The PDK used here is ASAP7 with modified .lib files: the timing, capacitance and power values were changed, while the .lef, .gds and wire RC files are unchanged. All results below are for the modified .lib, and differ from what the original PDK gives.

`src/rtl/cam_capture_ds.sv`:
```
// Camera byte-stream capture with X/Y decimation into an RGB332 frame-buffer write port.
// Optional per-frame statistics outputs are enabled by defining CAM_CAPTURE_STATS_EN.
module cam_capture_ds #(
    parameter int SCREEN_WIDTH  = 176,
    parameter int SCREEN_HEIGHT = 144,
    parameter int ADDR_W        = 15,
    parameter int DECIM_X       = 1,
    parameter int DECIM_Y       = 1
) (
    input  logic              CLK,
    input  logic              RESET_N,
    input  logic              VSYNC,
    input  logic              HREF,
    input  logic [7:0]        DATA,
    input  logic              FMT,
    output logic              W_EN,
    output logic [ADDR_W-1:0] W_ADDR,
    output logic [7:0]        PIXEL_OUT,
    output logic              FRAME_DONE,
    output logic              OVF
`ifdef CAM_CAPTURE_STATS_EN
    ,
    output logic [ADDR_W-1:0] STAT_PIXELS,
    output logic [7:0]        STAT_LINES
`endif
);
    localparam int XW = $clog2(SCREEN_WIDTH + 1);
    localparam int YW = $clog2(SCREEN_HEIGHT + 1);

    typedef enum logic [1:0] {S_IDLE, S_LINE_WAIT, S_BYTE1, S_BYTE0} state_t;

    state_t            state_q, state_d;
    logic              vs_q, href_q;
    logic              fmt_q, fmt_d;
    logic [6:0]        b0_q, b0_d;
    logic [XW-1:0]     x_q, x_d;
    logic [YW-1:0]     y_q, y_d;
    logic [2:0]        cx_q, cx_d, cy_q, cy_d;
    logic [ADDR_W-1:0] base_q, base_d;
    logic              line_pix_q, line_pix_d;
    logic              w_en_q, w_en_d;
    logic [ADDR_W-1:0] w_addr_q, w_addr_d;
    logic [7:0]        pix_q, pix_d;
    logic              fd_q, fd_d, ovf_q, ovf_d;
    logic              vs_rise, href_fall, kept, in_range;
    logic [7:0]        pix_conv;
    logic [2:0]        cx_wrap, cy_wrap;

    assign vs_rise   = VSYNC & ~vs_q;
    assign href_fall = href_q & ~HREF;
    // byte0 keeps only the bits either format needs: {DATA[7:5], DATA[3:0]}
    assign pix_conv  = fmt_q ? {b0_q[3:1], DATA[7:5], DATA[3:2]}
                             : {b0_q[6:4], b0_q[2:0], DATA[4:3]};
    assign kept      = (cx_q == 3'd0) && (cy_q == 3'd0);
    assign in_range  = (x_q < XW'(SCREEN_WIDTH)) && (y_q < YW'(SCREEN_HEIGHT));
    assign cx_wrap   = (cx_q == 3'(DECIM_X - 1)) ? 3'd0 : cx_q + 3'd1;
    assign cy_wrap   = (cy_q == 3'(DECIM_Y - 1)) ? 3'd0 : cy_q + 3'd1;

    always_comb begin
        state_d    = state_q;
        fmt_d      = fmt_q;
        b0_d       = b0_q;
        x_d        = x_q;
        y_d        = y_q;
        cx_d       = cx_q;
        cy_d       = cy_q;
        base_d     = base_q;
        line_pix_d = line_pix_q;
        w_en_d     = 1'b0;
        w_addr_d   = w_addr_q;
        pix_d      = pix_q;
        fd_d       = 1'b0;
        ovf_d      = ovf_q;
        if (vs_rise) begin
            fd_d       = (state_q != S_IDLE);
            state_d    = S_LINE_WAIT;
            fmt_d      = FMT;
            x_d        = '0;
            y_d        = '0;
            cx_d       = '0;
            cy_d       = '0;
            base_d     = '0;
            line_pix_d = 1'b0;
            ovf_d      = 1'b0;
        end else begin
            case (state_q)
                S_IDLE: ;
                S_LINE_WAIT: begin
                    if (HREF) begin
                        b0_d    = {DATA[7:5], DATA[3:0]};
                        state_d = S_BYTE1;
                    end
                end
                S_BYTE1, S_BYTE0: begin
                    if (VSYNC) begin
                        // frame sync inside a line: drop the line without advancing y
                        state_d    = S_LINE_WAIT;
                        x_d        = '0;
                        cx_d       = '0;
                        line_pix_d = 1'b0;
                    end else if (!HREF) begin
                        state_d = S_LINE_WAIT;
                        if (href_fall && line_pix_q) begin
                            x_d        = '0;
                            cx_d       = '0;
                            line_pix_d = 1'b0;
                            cy_d       = cy_wrap;
                            if (cy_q == 3'd0 && y_q < YW'(SCREEN_HEIGHT)) begin
                                y_d    = y_q + YW'(1);
                                base_d = base_q + ADDR_W'(SCREEN_WIDTH);
                            end
                        end
                    end else if (state_q == S_BYTE0) begin
                        b0_d    = {DATA[7:5], DATA[3:0]};
                        state_d = S_BYTE1;
                    end else begin
                        state_d    = S_BYTE0;
                        line_pix_d = 1'b1;
                        cx_d       = cx_wrap;
                        if (kept) begin
                            if (in_range) begin
                                w_en_d   = 1'b1;
                                w_addr_d = base_q + ADDR_W'(x_q);
                                pix_d    = pix_conv;
                                x_d      = x_q + XW'(1);
                            end else begin
                                ovf_d = 1'b1;
                            end
                        end
                    end
                end
                default: state_d = S_IDLE;
            endcase
        end
    end

    always_ff @(posedge CLK or negedge RESET_N) begin
        if (!RESET_N) begin
            state_q    <= S_IDLE;
            vs_q       <= 1'b0;
            href_q     <= 1'b0;
            fmt_q      <= 1'b0;
            b0_q       <= '0;
            x_q        <= '0;
            y_q        <= '0;
            cx_q       <= '0;
            cy_q       <= '0;
            base_q     <= '0;
            line_pix_q <= 1'b0;
            w_en_q     <= 1'b0;
            w_addr_q   <= '0;
            pix_q      <= '0;
            fd_q       <= 1'b0;
            ovf_q      <= 1'b0;
        end else begin
            state_q    <= state_d;
            vs_q       <= VSYNC;
            href_q     <= HREF;
            fmt_q      <= fmt_d;
            b0_q       <= b0_d;
            x_q        <= x_d;
            y_q        <= y_d;
            cx_q       <= cx_d;
            cy_q       <= cy_d;
            base_q     <= base_d;
            line_pix_q <= line_pix_d;
            w_en_q     <= w_en_d;
            w_addr_q   <= w_addr_d;
            pix_q      <= pix_d;
            fd_q       <= fd_d;
            ovf_q      <= ovf_d;
        end
    end

    assign W_EN       = w_en_q;
    assign W_ADDR     = w_addr_q;
    assign PIXEL_OUT  = pix_q;
    assign FRAME_DONE = fd_q;
    assign OVF        = ovf_q;

`ifdef CAM_CAPTURE_STATS_EN
    logic [ADDR_W-1:0] pix_cnt_q, pix_cnt_d, stat_pix_q, stat_pix_d;
    logic [7:0]        line_cnt_q, line_cnt_d, stat_lines_q, stat_lines_d;
    logic              line_end;

    assign line_end = !vs_rise && (state_q == S_BYTE0 || state_q == S_BYTE1)
                      && !VSYNC && href_fall && line_pix_q;

    always_comb begin
        pix_cnt_d    = pix_cnt_q;
        line_cnt_d   = line_cnt_q;
        stat_pix_d   = stat_pix_q;
        stat_lines_d = stat_lines_q;
        if (vs_rise) begin
            pix_cnt_d  = '0;
            line_cnt_d = '0;
            if (state_q != S_IDLE) begin
                stat_pix_d   = pix_cnt_q;
                stat_lines_d = line_cnt_q;
            end
        end else begin
            if (w_en_d)
                pix_cnt_d = pix_cnt_q + ADDR_W'(1);
            if (line_end && line_cnt_q != 8'hFF)
                line_cnt_d = line_cnt_q + 8'd1;
        end
    end

    always_ff @(posedge CLK or negedge RESET_N) begin
        if (!RESET_N) begin
            pix_cnt_q    <= '0;
            line_cnt_q   <= '0;
            stat_pix_q   <= '0;
            stat_lines_q <= '0;
        end else begin
            pix_cnt_q    <= pix_cnt_d;
            line_cnt_q   <= line_cnt_d;
            stat_pix_q   <= stat_pix_d;
            stat_lines_q <= stat_lines_d;
        end
    end

    assign STAT_PIXELS = stat_pix_q;
    assign STAT_LINES  = stat_lines_q;
`endif

endmodule

```
`config.mk`:
```
export PLATFORM = asap7
export DESIGN_NAME = cam_capture_ds
export DESIGN_NICKNAME = d
export VERILOG_FILES = /design/src/rtl/cam_capture_ds.sv
export SDC_FILE = /design/constraint.sdc
export NUM_CORES = 1
export LEC_CHECK = 0
export BUFFER_PORTS_ARGS = -buffer_cell BUFx4_ASAP7_75t_R
export CORE_AREA = 3 3 17.5 10.5
export CORNER = WC
export CTS_CLUSTER_SIZE = 8
export DETAILED_ROUTE_END_ITERATION = 12
export DIE_AREA = 0 0 20.5 13.5
export PLACE_DENSITY = 0.8
export SYNTH_ARGS = -nofsm -noshare
export SYNTH_HDL_FRONTEND = slang
export SYNTH_SLANG_ARGS = --single-unit
export WC_NLDM_LIB_FILES = /design/modified/asap7sc7p5t_AO_RVT_SS_nldm_211120.lib /design/modified/asap7sc7p5t_INVBUF_RVT_SS_nldm_220122.lib /design/modified/asap7sc7p5t_OA_RVT_SS_nldm_211120.lib /design/modified/asap7sc7p5t_SIMPLE_RVT_SS_nldm_211120.lib /design/modified/asap7sc7p5t_SEQ_RVT_SS_nldm_220123.lib
```
`constraint.sdc`:
```
# times in ps, capacitances in fF
create_clock -name CLK -period 410 [get_ports CLK]
set_input_delay 20.5 -clock CLK [delete_from_list [all_inputs] [get_ports CLK]]
set_output_delay 20.5 -clock CLK [all_outputs]
set_load 1 [all_outputs]
```
`asap7_excerpts/config.mk`:
```
# Some lines of asap7/config.mk
# A value set with ?= is a default, which the design's own settings replace.
export DONT_USE_CELLS          = *x1p*_ASAP7* *xp*_ASAP7*
export DONT_USE_CELLS          += SDF* ICG*
export MIN_ROUTING_LAYER       ?= M2
export MIN_CLK_ROUTING_LAYER   ?= M4
export MAX_ROUTING_LAYER       ?= M7
```
`asap7_excerpts/tech.lef`:
```
# Some lines of asap7/lef/asap7_tech_1x_201209.lef
LAYER M2
  TYPE ROUTING ;
  DIRECTION HORIZONTAL ;
  WIDTH 0.018 ;
  PITCH 0.045 0.036 ;
END M2
LAYER M3
  TYPE ROUTING ;
  DIRECTION VERTICAL ;
  PITCH 0.036 ;
  WIDTH 0.018 ;
END M3
LAYER M4
  TYPE ROUTING ;
  DIRECTION HORIZONTAL ;
  PITCH 0.048 ;
  WIDTH 0.024 ;
END M4
LAYER M5
  TYPE ROUTING ;
  DIRECTION VERTICAL ;
  PITCH 0.048 ;
  WIDTH 0.024 ;
END M5
LAYER M6
  TYPE ROUTING ;
  DIRECTION HORIZONTAL ;
  PITCH 0.064 ;
  WIDTH 0.032 ;
END M6
LAYER M7
  TYPE ROUTING ;
  DIRECTION VERTICAL ;
  PITCH 0.064 ;
  WIDTH 0.032 ;
  TYPE ROUTING ;
  DIRECTION VERTICAL ;
END M7
# Some lines of asap7/lef/asap7sc7p5t_28_R_1x_220121a.lef
SITE asap7sc7p5t
  CLASS CORE ;
  SIZE 0.054 BY 0.270 ;
END asap7sc7p5t
```
`asap7_excerpts/setRC.tcl`:
```
# Some lines of asap7/setRC.tcl
# Resistance in kohm and capacitance in fF, per um of wire. Final timing uses extracted values instead.
set_layer_rc -layer M2 -resistance 4.62311E-02 -capacitance 1.84542E-01
set_layer_rc -layer M3 -resistance 3.63251E-02 -capacitance 1.53955E-01
set_layer_rc -layer M4 -resistance 2.03083E-02 -capacitance 1.89434E-01
set_layer_rc -layer M5 -resistance 1.93005E-02 -capacitance 1.71593E-01
set_layer_rc -layer M6 -resistance 1.18619E-02 -capacitance 1.76146E-01
set_layer_rc -layer M7 -resistance 1.25311E-02 -capacitance 1.47030E-01
set_wire_rc -signal -resistance 3.23151E-02 -capacitance 1.73323E-01
set_wire_rc -clock -resistance 5.13971E-02 -capacitance 1.44549E-01
```
`asap7_excerpts/modified/cells.lib`:
```
/* modified .lib (not the original values) */
/* An excerpt, not the whole library; the values are the modified ones that the flow read. It holds,
   for a selection of cell families, the type with the most total area after synthesis of the first
   run. It also covers part of the worst setup path after synthesis of the first run. Delay tables
   are given for some arcs of that path, cut to the rows and columns near its slews and loads. Of an
   arc's conditions, only those that set its delay on the path are kept. The other tables are
   samples, cut to their first index points. Units and nominal conditions, the same in each file,
   are given once. Everything else is left out. */
/* /design/modified/asap7sc7p5t_AO_RVT_SS_nldm_211120.lib (modified) */
library (asap7sc7p5t_AO_RVT_SS_nldm_211120) {
  delay_model : table_lookup;
  capacitive_load_unit (1,ff);
  leakage_power_unit : "1pW";
  time_unit : "1ps";
  voltage_unit : "1V";
  nom_voltage : 0.63;
  lu_table_template (delay_template_7x7_x1) {
    variable_1 : input_net_transition;
    variable_2 : total_output_net_capacitance;
  }
  power_lut_template (power_template_7x7_x1) {
    variable_1 : input_transition_time;
    variable_2 : total_output_net_capacitance;
  }
  cell (AO21x1_ASAP7_75t_R) {
    area : 0.08748;
    leakage_power () {
      value : 1595.57;
    }
    pin (Y) {
      direction : output;
      function : "(A1 * A2) + (B)";
      timing () {
        related_pin : "A1";
        timing_sense : positive_unate;
        timing_type : combinational;
        cell_rise (delay_template_7x7_x1) {
          index_1 ("5, 10");
          index_2 ("0.72, 1.44");
          values ( \
            "17.1713, 20.8252", \
            "18.05, 21.7061" \
          );
        }
      }
      internal_power () {
        related_pin : "B";
        when : "(!A1 * !A2)";
        rise_power (power_template_7x7_x1) {
          index_1 ("5, 10, 20");
          index_2 ("0.72, 1.44");
          values ( \
            "0.0899985, 0.0929508", \
            "0.0873915, 0.0904581", \
            "0.0825983, 0.0853117" \
          );
        }
      }
    }
    pin (A1) {
      direction : input;
      capacitance : 0.39617;
    }
    pin (A2) {
      direction : input;
      capacitance : 0.406754;
    }
    pin (B) {
      direction : input;
      capacitance : 0.407439;
    }
  }
}
/* /design/modified/asap7sc7p5t_INVBUF_RVT_SS_nldm_220122.lib (modified) */
library (asap7sc7p5t_INVBUF_RVT_SS_nldm_211120) {
  lu_table_template (delay_template_7x7_x1) {
    variable_1 : input_net_transition;
    variable_2 : total_output_net_capacitance;
  }
  cell (BUFx2_ASAP7_75t_R) {
    area : 0.0729;
    leakage_power () {
      value : 2470.53;
    }
    pin (Y) {
      direction : output;
      function : "A";
    }
    pin (A) {
      direction : input;
      capacitance : 0.450785;
    }
  }
  cell (BUFx6f_ASAP7_75t_R) {
    area : 0.1458;
    pin (Y) {
      direction : output;
      function : "A";
      timing () {
        related_pin : "A";
        timing_sense : positive_unate;
        timing_type : combinational;
        cell_fall (delay_template_7x7_x1) {
          index_1 ("20, 40");
          index_2 ("2.88, 5.76, 11.52");
          values ( \
            "26.7916, 29.939, 35.1894", \
            "33.1906, 36.3595, 41.5823" \
          );
        }
      }
    }
    pin (A) {
      direction : input;
      capacitance : 0.996124;
    }
  }
  cell (INVx1_ASAP7_75t_R) {
    area : 0.04374;
    leakage_power () {
      value : 544.512;
    }
    pin (Y) {
      direction : output;
      function : "!A";
      timing () {
        related_pin : "A";
        timing_sense : negative_unate;
        timing_type : combinational;
        cell_rise (delay_template_7x7_x1) {
          index_1 ("5, 10");
          index_2 ("0.72, 1.44, 2.88");
          values ( \
            "7.84946, 11.5524, 18.8642", \
            "9.24735, 12.9758, 20.296" \
          );
        }
      }
    }
    pin (A) {
      direction : input;
      capacitance : 0.416712;
    }
  }
}
/* /design/modified/asap7sc7p5t_OA_RVT_SS_nldm_211120.lib (modified) */
library (asap7sc7p5t_OA_RVT_SS_nldm_211120) {
  lu_table_template (delay_template_7x7_x1) {
    variable_1 : input_net_transition;
    variable_2 : total_output_net_capacitance;
  }
  cell (OA21x2_ASAP7_75t_R) {
    area : 0.10206;
    leakage_power () {
      value : 2695.33;
    }
    pin (Y) {
      direction : output;
      function : "(A1 * B) + (A2 * B)";
      timing () {
        related_pin : "A1";
        timing_sense : positive_unate;
        timing_type : combinational;
        cell_rise (delay_template_7x7_x1) {
          index_1 ("5, 10");
          index_2 ("1.44, 2.88");
          values ( \
            "20.8361, 24.8397", \
            "21.8926, 25.9016" \
          );
        }
      }
    }
    pin (A1) {
      direction : input;
      capacitance : 0.507875;
    }
    pin (A2) {
      direction : input;
      capacitance : 0.537495;
    }
    pin (B) {
      direction : input;
      capacitance : 0.526292;
    }
  }
}
/* /design/modified/asap7sc7p5t_SIMPLE_RVT_SS_nldm_211120.lib (modified) */
library (asap7sc7p5t_SIMPLE_RVT_SS_nldm_211120) {
  lu_table_template (delay_template_7x7_x1) {
    variable_1 : input_net_transition;
    variable_2 : total_output_net_capacitance;
  }
  power_lut_template (power_template_7x7_x1) {
    variable_1 : input_transition_time;
    variable_2 : total_output_net_capacitance;
  }
  cell (AND2x2_ASAP7_75t_R) {
    area : 0.08748;
    leakage_power () {
      value : 3071.51;
    }
    pin (Y) {
      direction : output;
      function : "(A * B)";
    }
    pin (A) {
      direction : input;
      capacitance : 0.371422;
    }
    pin (B) {
      direction : input;
      capacitance : 0.407022;
    }
  }
  cell (AND2x4_ASAP7_75t_R) {
    area : 0.1458;
    pin (Y) {
      direction : output;
      function : "(A * B)";
      timing () {
        related_pin : "B";
        timing_sense : positive_unate;
        timing_type : combinational;
        cell_rise (delay_template_7x7_x1) {
          index_1 ("10, 20");
          index_2 ("2.88, 5.76");
          values ( \
            "31.4918, 37.732", \
            "35.1955, 41.4157" \
          );
        }
      }
    }
    pin (A) {
      direction : input;
      capacitance : 0.790835;
    }
    pin (B) {
      direction : input;
      capacitance : 0.759345;
    }
  }
  cell (MAJx2_ASAP7_75t_R) {
    area : 0.13122;
    leakage_power () {
      value : 1775.83;
    }
    pin (Y) {
      direction : output;
      function : "(A * B) + (A * C) + (B * C)";
      timing () {
        related_pin : "A";
        timing_sense : positive_unate;
        timing_type : combinational;
        cell_rise (delay_template_7x7_x1) {
          index_1 ("5, 10");
          index_2 ("1.44, 2.88, 5.76");
          values ( \
            "34.5639, 40.9835, 52.1003", \
            "36.2266, 42.6283, 53.7586" \
          );
        }
      }
    }
    pin (A) {
      direction : input;
      capacitance : 0.41691;
    }
    pin (B) {
      direction : input;
      capacitance : 0.784672;
    }
    pin (C) {
      direction : input;
      capacitance : 0.661966;
    }
  }
  cell (NAND2x1_ASAP7_75t_R) {
    area : 0.08748;
    leakage_power () {
      value : 673.134;
    }
    pin (Y) {
      direction : output;
      function : "(!A) + (!B)";
      timing () {
        related_pin : "A";
        timing_sense : negative_unate;
        timing_type : combinational;
        cell_rise (delay_template_7x7_x1) {
          index_1 ("5, 10");
          index_2 ("0.72, 1.44");
          values ( \
            "10.8693, 14.3158", \
            "12.0632, 15.5393" \
          );
        }
      }
    }
    pin (A) {
      direction : input;
      capacitance : 0.684425;
    }
    pin (B) {
      direction : input;
      capacitance : 0.684089;
    }
  }
  cell (NOR2x1_ASAP7_75t_R) {
    area : 0.08748;
    leakage_power () {
      value : 1311.95;
    }
    pin (Y) {
      direction : output;
      function : "(!A * !B)";
      timing () {
        related_pin : "A";
        timing_sense : negative_unate;
        timing_type : combinational;
        cell_rise (delay_template_7x7_x1) {
          index_1 ("5, 10");
          index_2 ("0.72, 1.44, 2.88");
          values ( \
            "9.62184, 12.8304, 19.1775", \
            "10.748, 13.9804, 20.3536" \
          );
        }
      }
    }
    pin (A) {
      direction : input;
      capacitance : 0.667546;
    }
    pin (B) {
      direction : input;
      capacitance : 0.678514;
    }
  }
  cell (OR3x1_ASAP7_75t_R) {
    area : 0.08748;
    leakage_power () {
      value : 1778.58;
    }
    pin (Y) {
      direction : output;
      function : "(A) + (B) + (C)";
    }
    pin (A) {
      direction : input;
      capacitance : 0.422868;
    }
    pin (B) {
      direction : input;
      capacitance : 0.393395;
    }
    pin (C) {
      direction : input;
      capacitance : 0.393796;
    }
  }
  cell (OR4x1_ASAP7_75t_R) {
    area : 0.10206;
    pin (Y) {
      direction : output;
      function : "(A) + (B) + (C) + (D)";
      timing () {
        related_pin : "A";
        timing_sense : positive_unate;
        timing_type : combinational;
        cell_fall (delay_template_7x7_x1) {
          index_1 ("40, 80");
          index_2 ("0.72, 1.44");
          values ( \
            "57.2389, 63.5329", \
            "67.2633, 73.7112" \
          );
        }
      }
    }
    pin (A) {
      direction : input;
      capacitance : 0.426571;
    }
    pin (B) {
      direction : input;
      capacitance : 0.392608;
    }
    pin (C) {
      direction : input;
      capacitance : 0.389507;
    }
    pin (D) {
      direction : input;
      capacitance : 0.404208;
    }
  }
  cell (TIEHIx1_ASAP7_75t_R) {
    area : 0.04374;
    leakage_power () {
      value : 1.34294;
    }
    pin (H) {
      direction : output;
      function : "1";
    }
  }
  cell (XOR2x2_ASAP7_75t_R) {
    area : 0.16038;
    leakage_power () {
      value : 3324.45;
    }
    pin (Y) {
      direction : output;
      function : "(A * !B) + (!A * B)";
      timing () {
        related_pin : "B";
        timing_sense : negative_unate;
        timing_type : combinational;
        when : "A";
        cell_rise (delay_template_7x7_x1) {
          index_1 ("20, 40");
          index_2 ("1.44, 2.88");
          values ( \
            "37.3042, 41.4924", \
            "41.9533, 46.1299" \
          );
        }
      }
      internal_power () {
        related_pin : "B";
        when : "!A";
        rise_power (power_template_7x7_x1) {
          index_1 ("5, 10, 20");
          index_2 ("1.44, 2.88");
          values ( \
            "0.14871, 0.153259", \
            "0.147797, 0.152162", \
            "0.146563, 0.150755" \
          );
        }
      }
    }
    pin (A) {
      direction : input;
      capacitance : 0.889618;
    }
    pin (B) {
      direction : input;
      capacitance : 0.946214;
    }
  }
}
/* /design/modified/asap7sc7p5t_SEQ_RVT_SS_nldm_220123.lib (modified) */
library (asap7sc7p5t_SEQ_RVT_SS_nldm_220123) {
  lu_table_template (delay_template_7x7) {
    variable_1 : input_net_transition;
    variable_2 : total_output_net_capacitance;
  }
  power_lut_template (passive_power_template_7x1) {
    variable_1 : input_transition_time;
  }
  cell (DFFASRHQNx1_ASAP7_75t_R) {
    area : 0.37908;
    leakage_power () {
      value : 3563.91;
    }
    pin (QN) {
      direction : output;
      function : "IQN";
      timing () {
        related_pin : "CLK";
        timing_sense : non_unate;
        timing_type : rising_edge;
        cell_fall (delay_template_7x7) {
          index_1 ("5, 10, 20");
          index_2 ("1.44, 2.88, 5.76");
          values ( \
            "90.5954, 104.933, 125.688", \
            "92.4671, 106.808, 127.549", \
            "96.182, 110.527, 131.278" \
          );
        }
      }
    }
    pin (CLK) {
      direction : input;
      capacitance : 0.407943;
      internal_power () {
        when : "(!D * !RESETN * !SETN * !QN)";
        rise_power (passive_power_template_7x1) {
          index_1 ("5, 10, 20");
          values ( \
            "0.210145, 0.208589, 0.206124" \
          );
        }
      }
    }
    pin (D) {
      direction : input;
      capacitance : 0.496142;
    }
    pin (RESETN) {
      direction : input;
      capacitance : 0.661783;
    }
    pin (SETN) {
      direction : input;
      capacitance : 0.964825;
    }
    ff (IQN,IQNN) {
      clear : "!SETN";
      clocked_on : "CLK";
      next_state : "!D";
      preset : "!RESETN";
    }
  }
}
```
The following results are with the modified .lib, not the original.
======== After elaboration in Yosys (flattened, before gate mapping) ========
Index checks and enable logic that the tools add are counted.
W data, S select, Z words.
storage, ports and cells
  register bits after elaboration ......... 76
  logic and storage cells ................. 136
operators by class
  add/sub/neg operators ................... 6
  magnitude comparators ................... 2
  eq/ne operators ......................... 15
  multiplexer cells ....................... 66
  bitwise operators ....................... 7
  reductions and logical operators ........ 24
operators by type and width
  cell                     count
  $mux W8                  15
  $mux W15                 6
  $mux W3                  13
  $mux W7                  4
  $mux W1                  22
  $add A8 B1 Y8 const B    2
  $lt A8 B8 Y1 const B     2
  $add A15 B8 Y15          1
  $add A15 B8 Y15 const B  1
  $pmux W7 S2              1
  $reduce_bool A2 Y1       7
  $ne A2 B2 Y1 const B     6
  $reduce_and A6 Y1        2
  $reduce_and A5 Y1        2
  $mux W2                  4
  $ne A4 B2 Y1 const B     2
  $reduce_and A7 Y1        1
  $add A3 B1 Y3 const B    2
  $logic_not A3 Y1         2
  $not A1 Y1               5
  $eq A2 B2 Y1 const B     2
  $logic_and A1 B1 Y1      4
  $ne A2 B1 Y1 const B     2
  $ne A4 B4 Y1 const B     1
  10 further kinds         11

======== Logic depth before layout (Yosys ltp) ========
Gate-level depths: netlist of the first run.
  depth after elaboration ................. 9
  mapped depth ............................ 9
  gate-level depth less buffers ........... 7

======== Worst setup path before layout of the first run ========
OpenSTA, ideal clock, no wires.
  kind .................................... register to register
  from .................................... register line_pix_q
  to ...................................... register y_q[6]
  setup time .............................. 33.9 ps
  data arrival time ....................... 422.7 ps
  data required time ...................... 376.1 ps
  path slack .............................. -46.6 ps
  cell stages (with the launch flop) ...... 7
  clock period less this slack ............ 456.6 ps
  cell sequence ........................... DFFASRHQNx1 -> OR4x1 -> BUFx6f -> OR5x2 -> OR4x1 -> XOR2x2 -> AND2x4
between the ends
  cells in the longest elaborated chain, start to end .. 3
ends and longest elaborated chain
  element                       RTL line  RTL
  from (decl)                   40        logic line_pix_q, line_pix_d;
  from (signal assigned)        166       line_pix_q <= line_pix_d;
  $logic_and A1 B1 Y1           103       if (href_fall && line_pix_q) begin
  $reduce_bool A2 Y1 (no line)  -
  $reduce_and A5 Y1 (no line)   -
  to (signal assigned)          162       y_q <= y_d;
  to (decl)                     37        logic [YW-1:0] y_q, y_d;
No other way between the ends.
A chain may end at the register's enable or synchronous reset.

======== Worst setup path in the final report of the first run ========
  from .................................... register state_q[1]
  to ...................................... register base_q[14]
between the ends
  cells in the longest elaborated chain, start to end .. 4
  elaborated cells between the ends (all ways) .. 5
  classes of those cells .................. eq/ne: 2; reduce/logical: 3
ends and longest elaborated chain
  element                         RTL line  RTL
  from (decl)                     32        state_t state_q, state_d;
  from (signal assigned)          156       state_q <= state_d;
  $eq A2 B2 Y1                    86        case (state_q)
  $reduce_or A2 Y1 *              86
  $reduce_bool A2 Y1 (no line) *  -
  $reduce_and A5 Y1 (no line) *   -
  to (signal assigned)            165       base_q <= base_d;
  to (decl)                       39        logic [ADDR_W-1:0] base_q, base_d;
Mark *: on every way between the ends. The rest lies on a longest branch, timed or not.

======== The excerpt's cells in the synthesized netlist of the first run ========
instances and area
  cell type                      count  area of all instances (um2)
  DFFASRHQNx1                    72     27.294
  AO21x1                         33     2.887
  XOR2x2                         16     2.566
  BUFx2                          34     2.479
  AND2x2                         25     2.187
  NAND2x1                        24     2.100
  INVx1                          41     1.793
  OA21x2                         17     1.735
  NOR2x1                         18     1.575
  OR3x1                          18     1.575
  OR4x1                          5      0.510
  MAJx2                          2      0.262
  AND2x4                         1      0.146
  BUFx6f                         1      0.146
  TIEHIx1                        1      0.044
  types not in the excerpt (17)  73     8.340
  total                          381    55.637

======== Cell delays on the worst setup path before layout of the first run ========
OpenSTA, ideal clock, no wires.
launch
  kind .................................... register to register
  clock arrival at the launching flip-flop .. 0.0 ps
arcs
  cell type    pins       edge in and out  input transition (ps)  load capacitance (fF)  arc delay (ps)  output arrival (ps)
  DFFASRHQNx1  CLK -> QN  rise -> fall     0.0                    2.10                   95.3            95.3
  OR4x1        A -> Y     fall -> fall     52.4                   1.00                   62.8            158.1
  BUFx6f       A -> Y     fall -> fall     25.7                   4.38                   30.3            188.3
  OR5x2        D -> Y     fall -> fall     13.9                   3.01                   96.2            284.5
  OR4x1        D -> Y     fall -> fall     42.1                   1.89                   72.7            357.2
  XOR2x2       B -> Y     fall -> rise     35.0                   0.76                   38.8            396.0
  AND2x4       B -> Y     rise -> rise     11.0                   0.50                   26.7            422.7
end of the path
  data arrival time ....................... 422.7 ps
  data required time ...................... 376.1 ps
  path slack .............................. -46.6 ps

The following results are with the modified .lib, not the original.
==> impl_results.md, run 1 <==
- DRT Wirelength: 1050 µm
- CTS tree: done
- Finished Cell Area: about 69 µm²
- Routed Antenna Nets: 0
- Register bit count reported by yosys: 72
- Final hold vios: 0
- Largest net degree at the start of global routing: 73
- Hold Path Sink: PIXEL_OUT[1]$_DFFE_PN0P_
- Layout Area Growth over Synthesis: 24.8%
- Register area: approximately 27 µm²
- Avg Cell Area, Syn: 0.146 µm²
- Power Density: 5730 nW/µm²
- First-pass GRT wire length: between 1500 and 2000 µm
- Critical path capture point type: register
- Port buffer count: 38
- Top post-synthesis cells by area: DFFASRHQNx1 49%, AO21x1 5.2%, XOR2x2 4.6%
- Die area: 277 µm²
- Failing checks: setup timing
- Sequential-to-total area share from yosys stat: 0.491
- Initial Util: 0.548
- Layout net count: approximately 550
- Gr busiest metal: M2
- # rows: 26
- Filler cell count: roughly 480
- Die Ht: 13.5 µm
- M2 GRT Util: 0.105
- RSZ-0062 raised after global routing: yes
- R2R Path End: base_q[14]$_DFFE_PN0P_
- P_leak: around 0.92 µW
- Rel. slew slack: 0.228
- Clock transition at path regs: 32 ps
- M4 routed WL: roughly 120 µm
- Worst Hold Depth: 5
- N_diodes: 0
- GP Congestion: approximately 0.54
- Number of distinct library cells after synthesis: 32
- Remaining Overflow, GRT: 0
- Crit path required time: 465 ps
- Clock Latency Late Sink: approximately 83 ps
- Post-Place Worst Slack: -13.2 ps
- Tot GR Track Use: 0.0470
- Mapped Area: about 56 µm²
- Syn Inst Count: between 300 and 400
- Maximum vdd drop: 2.47 mV
- DP Area: about 66 µm²
- Global routing M3 resource utilization: 0.0921
- Max clock buf depth: 2
- Share of cells above drive strength 1: 0.400
- Syn. warnings: 1
- Final Critical Period: roughly 420 ps
- DPL Wire Length: around 770 µm
- Outcome: complete, but fails checks
- DR DRC count: 0
- FF-to-FF Start: state_q[1]$_DFFE_PN0P_
- IO Pins: 39
- Crit path largest cell delay: 97 ps
- Die W: ~21 µm
- Number of buffers created by CTS: 9
- Routed WL per cell: 1.78 µm
- Final WS setup: -12.1 ps
- Share of the synthesized area in the top cell type: 0.491
- Tcrit/Tclk final: 1.03
- Hold Path Class: in -> reg
- Cell taking the most area after synthesis: DFFASRHQNx1
- Via Count: 3800
- M2 Routed Length: 396 µm
- Area of the multi-input gates: around 24 µm²
- Max Freq: 2370 MHz
- Cell mode on critical path: OR4x1
- Slowest CP cell: DFFASRHQNx1
- Vias in the first global route: approximately 3.4k
- Pre-antenna DRT Iters: 3
- Via density: 6.42
- Critical path peak fanout: 5
- Worst Max-Slew Pin Slew: 247 ps
- Pins Over Slew Limit: 0
- Clk sinks: 72
- GR Layer Usage M4: 0.0202
- Post-synth ARST share: 1.00
- Max-cap violations: 0
- CP startpoint kind: register
- CP Cell Sequence: OR4x1, BUFx3, OR4x1, OR3x1, XOR2x2, AND2x4
- Root buf cell: BUFx4
- CTS H-Tree Depth: 3
- First DRT Iteration DRCs: around 90
- Most frequent cells in the layout: 72 x DFFASRHQNx1, 72 x TIEHIx1, 47 x BUFx4
- Crit path DAT: 477 ps
- Hold_sp: DATA[4]
- Worst reg2reg path depth: 6
- M3 Wirelength: 512 µm
- Most used DFF post-synth: DFFASRHQNx1
- Clock skew: ~5.8 ps
- Placeable Area: approximately 100 µm²
- R2R Setup Slk: -12 ps
- Worst Path Class, Setup: reg -> reg
- Final-report setup violation count: 5
==> power by group <==
group / switching [µW] / total, µW / internal, µW
logic: 52.2 / 136 / 83.0
registers: 12.2 / 166 / 153
clock network: 55.4 / 96.4 / 41.0
==> routing by layer <==
metal | vias to the layer above | part of all wire
M6 | 0 | 0
M1 | 1461 | -
M2 | 2096 | 0.38
M5 | 0 | 0.024
M7 | - | 0
M4 | 31 | 0.11
M3 | 212 | 0.49
==> worst max-delay path by stage <==
stage,startpoint,slack [ps],end,cells after the start
after detailed placement,VSYNC,-13,y_q[6]$_DFFE_PN0P_,7
after floorplan,line_pix_q$_DFFE_PN0P_,-34,y_q[6]$_DFFE_PN0P_,6
after CTS,state_q[1]$_DFFE_PN0P_,-15,y_q[6]$_DFFE_PN0P_,5
after global routing,state_q[1]$_DFFE_PN0P_,-21,y_q[6]$_DFFE_PN0P_,5
final,state_q[1]$_DFFE_PN0P_,-12,base_q[14]$_DFFE_PN0P_,6
after global placement,VSYNC,-6,y_q[6]$_DFFE_PN0P_,7
==> cells in the mapped netlist, types with 5 or more instances <==
library cell and number:
OR4x1 5, AO21x1 33, NOR2x1 18, AND2x2 25, OA21x2 17, OR3x1 18, BUFx2 34, XOR2x2 16
OA211x2 6, XNOR2x2 8, OAI21x1 13, AND3x1 19, INVx1 41, OR2x2 6, AOI21x1 5, NAND2x1 24
DFFASRHQNx1 72
==> flip-flops by register name, summed over array words and instances (netlist names), 2 cells and up <==
register   flops
W_ADDR        15
base_q        11
PIXEL_OUT      8
x_q            8
y_q            8
b0_q           7
cx_q           3
cy_q           3
state_q        2
==> layout make-up <==
type | instances | area share
clock buffer | 9 | 0.0132
inverter | 42 | 0.0269
tap | 52 | 0.0218
clock inverter | 7 | 0.0109
sequential | 72 | 0.393
timing repair buffer | 107 | 0.139
tie | 72 | 0.0454
multi-input combinational | 231 | 0.350
==> per-stage QoR <==
step	hold WS (ps)	total power, µW	instances	util	setup TNS, ps
3_5_place_dp	56.2	303	549	0.645	-23.7
3_3_place_gp	55.7	301	549	0.645	-9.78
2_1_floorplan	-8.03	254	452	-	-101
4_1_cts	1.65	400	587	0.678	-27.5
6_report	6.72	398	592	0.683	-47.1
5_1_grt	0.907	416	592	0.683	-97.6
==> critical path, delay by kind of cell (launching register included) <==
kind,cells,cell delay (ps)
XOR/XNOR,1,36
flip-flops,1,97
buffers and inverters,1,34
AND/OR/NAND/NOR,4,227
==> cells by family (layout without fill, tap and decap cells) <==
logic type,count (synthesis),in the layout,synth area share
simple gates,125,125,0.204
flops,72,72,0.491
buf+inv,77,165,0.0805
compound gates,80,80,0.151
xor+xnor,24,24,0.0692
other cells,1,72,0.000786
fa+ha+maj,2,2,0.00472
==> what timing repair did <==
action                                  4_1_cts  5_1_grt
hold buffers                                 22        1
endpoints found under the setup margin        5       13
pin swaps                                     2        7
gates resized for setup                       1        4
endpoints found under the hold margin        87       15
setup buffers                                 0        4
(Power assumes the default switching activity.)
==> run 2: changes to the inputs <==
CELL_PAD_IN_SITES_DETAIL_PLACEMENT = 0   (was not set)
CELL_PAD_IN_SITES_GLOBAL_PLACEMENT = 1   (was not set)
CORE_AREA = 3 3 19.1 11.3   (was 3 3 17.5 10.5)
DIE_AREA = 0 0 22.1 14.3   (was 0 0 20.5 13.5)
The following results are with the modified .lib, not the original.
==> run 2 against run 1 <==
- the flow still finishes with violations (setup timing)
- worst hold slack lost 1.9 ps
- non-clock buffer count grew 9
- count of clock-buffer cells in the layout is the same
- critical path depth is the same
- design area grew 2.4%
- total power grew 2.0%
- fmax shrank 0.53%
- largest power group unchanged
- die area grew 14%
- first-iteration DRC count shrank 16%
- core utilization shrank 12 points
- via count is essentially flat
- sequential share of layout area shrank 0.90 points
==> impl_results.md, run 2 (same netlist as run 1, synthesis figures left out) <==
- Number of buffers created by CTS: 9
- RSZ-0062 raised after global routing: yes
- Placeable Area: 126 µm²
- Max Freq: 2360 MHz
- First DRT Iteration DRCs: 76
- Maximum vdd drop: around 2.9 mV
- Area of the multi-input gates: around 24 µm²
- Pint: ~280 µW
- Port buffer count: 38
- Outcome: complete, but fails checks
- Routed Antenna Nets: 0
- Layout net count: between 500 and 600
- CP Cell Sequence: OR4x1, OR5x2, OR4x1, BUFx3, OA21x2, NOR2x1
- Crit path largest cell delay: between 90 and 100 ps
- Net switching power: ~120 µW
- Clock Latency Late Sink: about 84 ps
- Final-report setup violation count: 3
- Worst Max-Slew Pin Slew: ~240 ps
- DR DRC count: 0
- Via Count: 3798
- DPL Wire Length: ~770 µm
- Max-cap violations: 0
- Final hold vios: 0
- Die area: approximately 320 µm²
- Root buf cell: BUFx4
- Die W: approximately 22 µm
- Power Density: between 5000 and 6000 nW/µm²
- Total chip power: 406 µW
- Vias in the first global route: ~3.5k
- Clock transition at path regs: about 35 ps
- Pins Over Slew Limit: 0
- CP startpoint kind: register
- Tcrit/Tclk final: 1.03
- Via density: about 6.3
- Routed WL per cell: 1.73 µm
- Hold Path Class: in -> reg
- DRT Wirelength: approximately 1100 µm
- Critical path capture point type: register
- Largest net degree at the start of global routing: slightly below 70
- Max FFs per register: 15
- Crit path DAT: between 400 and 500 ps
- GP Congestion: about 0.54
- Power share of the clock group: 0.252
- Post-Place Worst Slack: -12.6 ps
- CTS H-Tree Depth: 3
- Layout Area Growth over Synthesis: 27.7%
- Sequential power share: 0.407
- IO Pins: 39
- Final WS setup: -14.3 ps
- P_leak: roughly 0.94 µW
- Remaining Overflow, GRT: 0
- Worst Path Class, Setup: reg -> reg
- Logic pwr share: 0.341
- Slowest CP cell: DFFASRHQNx1
- Switch share: 0.304
- Most frequent cells in the layout: 72 x DFFASRHQNx1, 72 x TIEHIx1, 48 x BUFx3
- Die Ht: 14.3 µm
- First-pass GRT wire length: between 1500 and 2000 µm
- Crit path required time: between 400 and 500 ps
- Worst Hold Depth: 6
- Worst Path Buf+Inv: 1
- CP Depth: 6
- Final Critical Period: approximately 420 ps
- Failing checks: setup timing
- Max clock buf depth: 2
- Filler cell count: about 670
- Tot GR Track Use: 0.0410
- CTS tree: done
- Clock skew: roughly 6 ps
- Top delay family on crit path: simple AND/OR/NAND/NOR gates
- Share of cells above drive strength 1: 0.413
- Cell mode on critical path: OR4x1
- Rel. slew slack: 0.256
- Critical path peak fanout: 4
- # rows: 29
- Pre-antenna DRT Iters: 4
- Worst reg2reg path depth: 6
- N_diodes: 0
- Register area: approximately 27 µm²
- Clk sinks: 72
- Initial Util: 0.443
[run 2: cell types whose count changed in the layout (fill, tap and decap cells not counted), moves of 2 or more]
cell | before | now
BUFx2 | 23 | 27
INVx3 | 2 | 0
CKINVDCx5p33 | 1 | 3
BUFx6f | 1 | 3
BUFx3 | 45 | 48
[run 2: final cells by class]
type                            instances  area share
Timing Repair Buffer                  116       0.148
Sequential cell                        72       0.384
Inverter                               42      0.0265
Multi-Input combinational cell        231       0.343
Tap cell                               58      0.0238
Tie cell                               72      0.0443
Clock inverter                          7      0.0181
Clock buffer                            9      0.0129
[run 2: final timing paths]
path | startpoint | endpoint | slack, ps
setup / recovery | href_q$_DFF_PN0_ | y_q[7]$_DFFE_PN0P_ | -14
hold / removal | DATA[7] | PIXEL_OUT[4]$_DFFE_PN0P_ | 5
setup reg to reg | href_q$_DFF_PN0_ | y_q[7]$_DFFE_PN0P_ | -14
hold reg to reg | PIXEL_OUT[0]$_DFFE_PN0P_ | PIXEL_OUT[0]$_DFFE_PN0P_ | 72
max in group asynchronous | RESET_N | PIXEL_OUT[5]$_DFFE_PN0P_ | 291
min in group asynchronous | RESET_N | b0_q[1]$_DFFE_PN0P_ | 10
[run 2: metal layers]
metal / vias to the layer above / wire (µm) / global-route usage
M1: 1478 / - / -
M2: 2130 / 451 / 0.0960
M3: 159 / 483 / 0.0747
M4: 31 / 79 / 0.0154
M5: 0 / 37 / 0.0138
M6: 0 / 0 / 0
M7: - / 0 / 0
[run 2: worst reg2reg max path, stage by stage (launching register included)]
cell	delay, ps
DFFASRHQNx1	96
OR4x1	79
OR5x2	88
OR4x1	67
BUFx3	31
OA21x2	24
NOR2x1	9
[run 2: metrics by stage]
stage          instance area, µm²  TNS (ps)  utilization  hold slack (ps)  instances
6_report                     71.1     -30.9        0.566             4.84        607
5_1_grt                      71.1     -81.3        0.566            0.351        607
4_1_cts                      69.9     -24.0        0.556             1.12        596
3_5_place_dp                 65.8     -25.0        0.524             56.0        555
3_3_place_gp                 65.8     -12.8        0.524             55.7        555
2_1_floorplan                59.1      -101            -            -8.03        452
[run 2: power groups by stage]
stage          combinational [µW]  sequential, µW  clock [µW]
3_5_place_dp                  134             169           0
3_3_place_gp                  134             168           0
2_1_floorplan                86.9             167           0
5_1_grt                       148             167         109
4_1_cts                       138             165         104
6_report                      139             165         102
[run 2: timing repair]
item / 4_1_cts / 5_1_grt
gates cloned: 0 / 0
hold endpoints to repair: 87 / 2
hold buffers: 25 / 2
resized for setup: 2 / 5
pin swaps: 5 / 13
setup endpoints to repair: 6 / 19
setup buffers: 0 / 9
==> run 3: changes to the inputs <==
CORE_AREA = 1 1 15.8 8.7   (was 3 3 19.1 11.3)
DIE_AREA = 0 0 16.8 9.7   (was 0 0 22.1 14.3)
HOLD_SLACK_MARGIN = 2.0   (was not set)
PLACE_DENSITY = 0.88   (was 0.8)
clock period = 505 ps   (was 410 ps; I/O delays follow)
The following results are with the modified .lib, not the original.
==> run 3 against run 2 <==
- the flow finishes with violations (hold timing)
- die area is 48% lower
- clock power is 28% lower
- total power is 23% lower
- design area is 8.4% lower
- worst setup slack better by 47 ps
- sequential cell count stayed put
- wire length is 8.3% lower
- clock skew hardly changed
- register-to-register slack better by 47 ps
- first-iteration DRC count is 12% higher
- global-route usage is 3.2 points higher
- sequential power is 18% lower
- critical path type unchanged
- critical endpoint is now x_q[3]$_DFFE_PN0P_
- highest routed layer unchanged
==> impl_results.md, run 3 (same netlist as run 1, synthesis figures left out) <==
- Outcome: complete, but fails checks
- Failing checks: hold timing
- Critical path capture point type: register
- CTS tree: done
- Final WS setup: around 33 ps
- Crit path required time: around 560 ps
- CP startpoint kind: register
- Switch share: 0.293
- CP Cell Sequence: AND3x1, AND4x1, AOI21x1, OR5x1, XOR2x2, AND2x2
- Initial Util: 0.499
- CTS H-Tree Depth: 3
- Max-cap violations: 0
- Layout Area Growth over Synthesis: 17.0%
- P_leak: between 0.7 and 0.8 µW
- Tcrit/Tclk final: 0.935
- Max FFs per register: 15
- DRT Wirelength: 965 µm
- Port buffer count: 38
- Root buf cell: BUFx4
- Max Freq: around 2100 MHz
- Worst Path Class, Setup: reg -> reg
- Die area: about 160 µm²
- Power share of the clock group: 0.235
- Final Critical Period: around 470 ps
- # rows: 28
- Cts repair resizes: 0
- Pint: ~220 µW
- Remaining Overflow, GRT: 0
- Post-Place Worst Slack: 41.1 ps
- Worst hold margin: -4.55 ps
- Logic pwr share: 0.328
- Placeable Area: ~110 µm²
- Critical path peak fanout: 5
- Tot GR Track Use: 0.0733
- Die Ht: just under 10 µm
- Hold Path Class: in -> async
- Post-CTS setup buffer count: 0
- Maximum vdd drop: roughly 2.1 mV
- Routed WL per cell: approximately 1.7 µm
- Clock transition at path regs: 31 ps
- R2R Setup Slk: between 30 and 40 ps
- DR DRC count: 0
- Pre-antenna DRT Iters: 3
- First DRT Iteration DRCs: 85
- GP Congestion: 0.537
- Via density: about 6.5
- Clk sinks: just over 70
- Power Density: ~4800 nW/µm²
- Final TNS setup: 0 ps
- Die W: 16.8 µm
- Crit path DAT: roughly 520 ps
- Sequential power share: 0.437
- Max clock buf depth: 2
- Vias in the first global route: 3189
- IO Pins: 39
- Share of cells above drive strength 1: 0.339
- Slowest CP cell: DFFASRHQNx1
- Utilization after layout: 0.584
- RSZ-0062 raised after global routing: no
- Clock Latency Late Sink: around 82 ps
- Number of buffers created by CTS: 9
- Routed Antenna Nets: 0
- Clock skew: between 5 and 6 ps
- Pins Over Slew Limit: 0
- DPL Wire Length: roughly 700 µm
- Largest net degree at the start of global routing: 73
- Crit path largest cell delay: ~110 ps
- Final-report setup violation count: 0
- Most frequent cells in the layout: 72 x DFFASRHQNx1, 72 x TIEHIx1, 47 x BUFx4
- Via Count: roughly 3.6k
- Net switching power: 91.3 µW
- Layout net count: approximately 500
- Final hold vios: 8
- N_diodes: 0
- Worst Max-Slew Pin Slew: roughly 250 ps
- Rel. slew slack: 0.208
- First-pass GRT wire length: 1550 µm
-- run 3: cell count changes in the layout (fill, tap and decap cells not counted), moves of 4 or more --
cell	change
AND2x2	+4
AND2x4	-4
BUFx2	-4
BUFx3	-43
-- run 3: power by group through the flow --
stage | Clock, µW | Combinational [µW] | Sequential [µW]
2_1_floorplan | 0 | 69.9 | 135
3_3_place_gp | 0 | 99.3 | 138
3_5_place_dp | 0 | 100 | 139
4_1_cts | 74.7 | 103 | 136
5_1_grt | 78.5 | 108 | 137
6_report | 73.1 | 102 | 136
-- run 3: cell type report --
| type | count | area (µm²) |
|---|---|---|
| Fill cell | 591 | 46.3 |
| Sequential cell | 72 | 27.3 |
| Multi-Input combinational cell | 231 | 23.8 |
| Timing Repair Buffer | 66 | 5.99 |
| Tie cell | 72 | 3.15 |
| Inverter | 42 | 1.85 |
| Tap cell | 56 | 1.63 |
| Clock buffer | 9 | 0.919 |
| Clock inverter | 7 | 0.437 |
-- run 3: path summary, 6_finish.rpt --
path / from / end / cells after the start
max: cy_q[0]$_DFFE_PN0P_ / x_q[3]$_DFFE_PN0P_ / 6
min: RESET_N / y_q[5]$_DFFE_PN0P_ / 2
max reg2reg: cy_q[0]$_DFFE_PN0P_ / x_q[3]$_DFFE_PN0P_ / 6
min reg2reg: PIXEL_OUT[1]$_DFFE_PN0P_ / PIXEL_OUT[1]$_DFFE_PN0P_ / 1
max in group asynchronous: RESET_N / W_ADDR[11]$_DFFE_PN0P_ / 2
min in group CLK: HREF / href_q$_DFF_PN0_ / 3
-- run 3: routing by layer --
layer  track usage  up-vias  wire (µm)
M2           0.188     2054        423
M3           0.128      170        438
M7               0        -          0
M6               0        0          0
M4          0.0262       30         77
M1               -     1379          -
M5          0.0201        0         26
-- run 3: repair_timing --
| action | 4_1_cts | 5_1_grt |
|---|---|---|
| hold buffers | 23 | 0 |
| endpoints found under the setup margin | 0 | 0 |
| endpoints found under the hold margin | 90 | 0 |
-- run 3: stage by stage --
step / cell area, µm² / std cells / total power [µW]
3_5_place_dp: 62.1 / 516 / 239
4_1_cts: 65.1 / 555 / 314
6_report: 65.1 / 555 / 311
2_1_floorplan: 58.7 / 452 / 205
3_3_place_gp: 62.1 / 516 / 238
5_1_grt: 65.1 / 555 / 324
-- run 3: worst max-delay path, delay by kind of cell, from the launching register on --
kind	cells	cell delay, ps
compound gates	1	26
xor+xnor	1	41
flops	1	111
simple gates	4	264
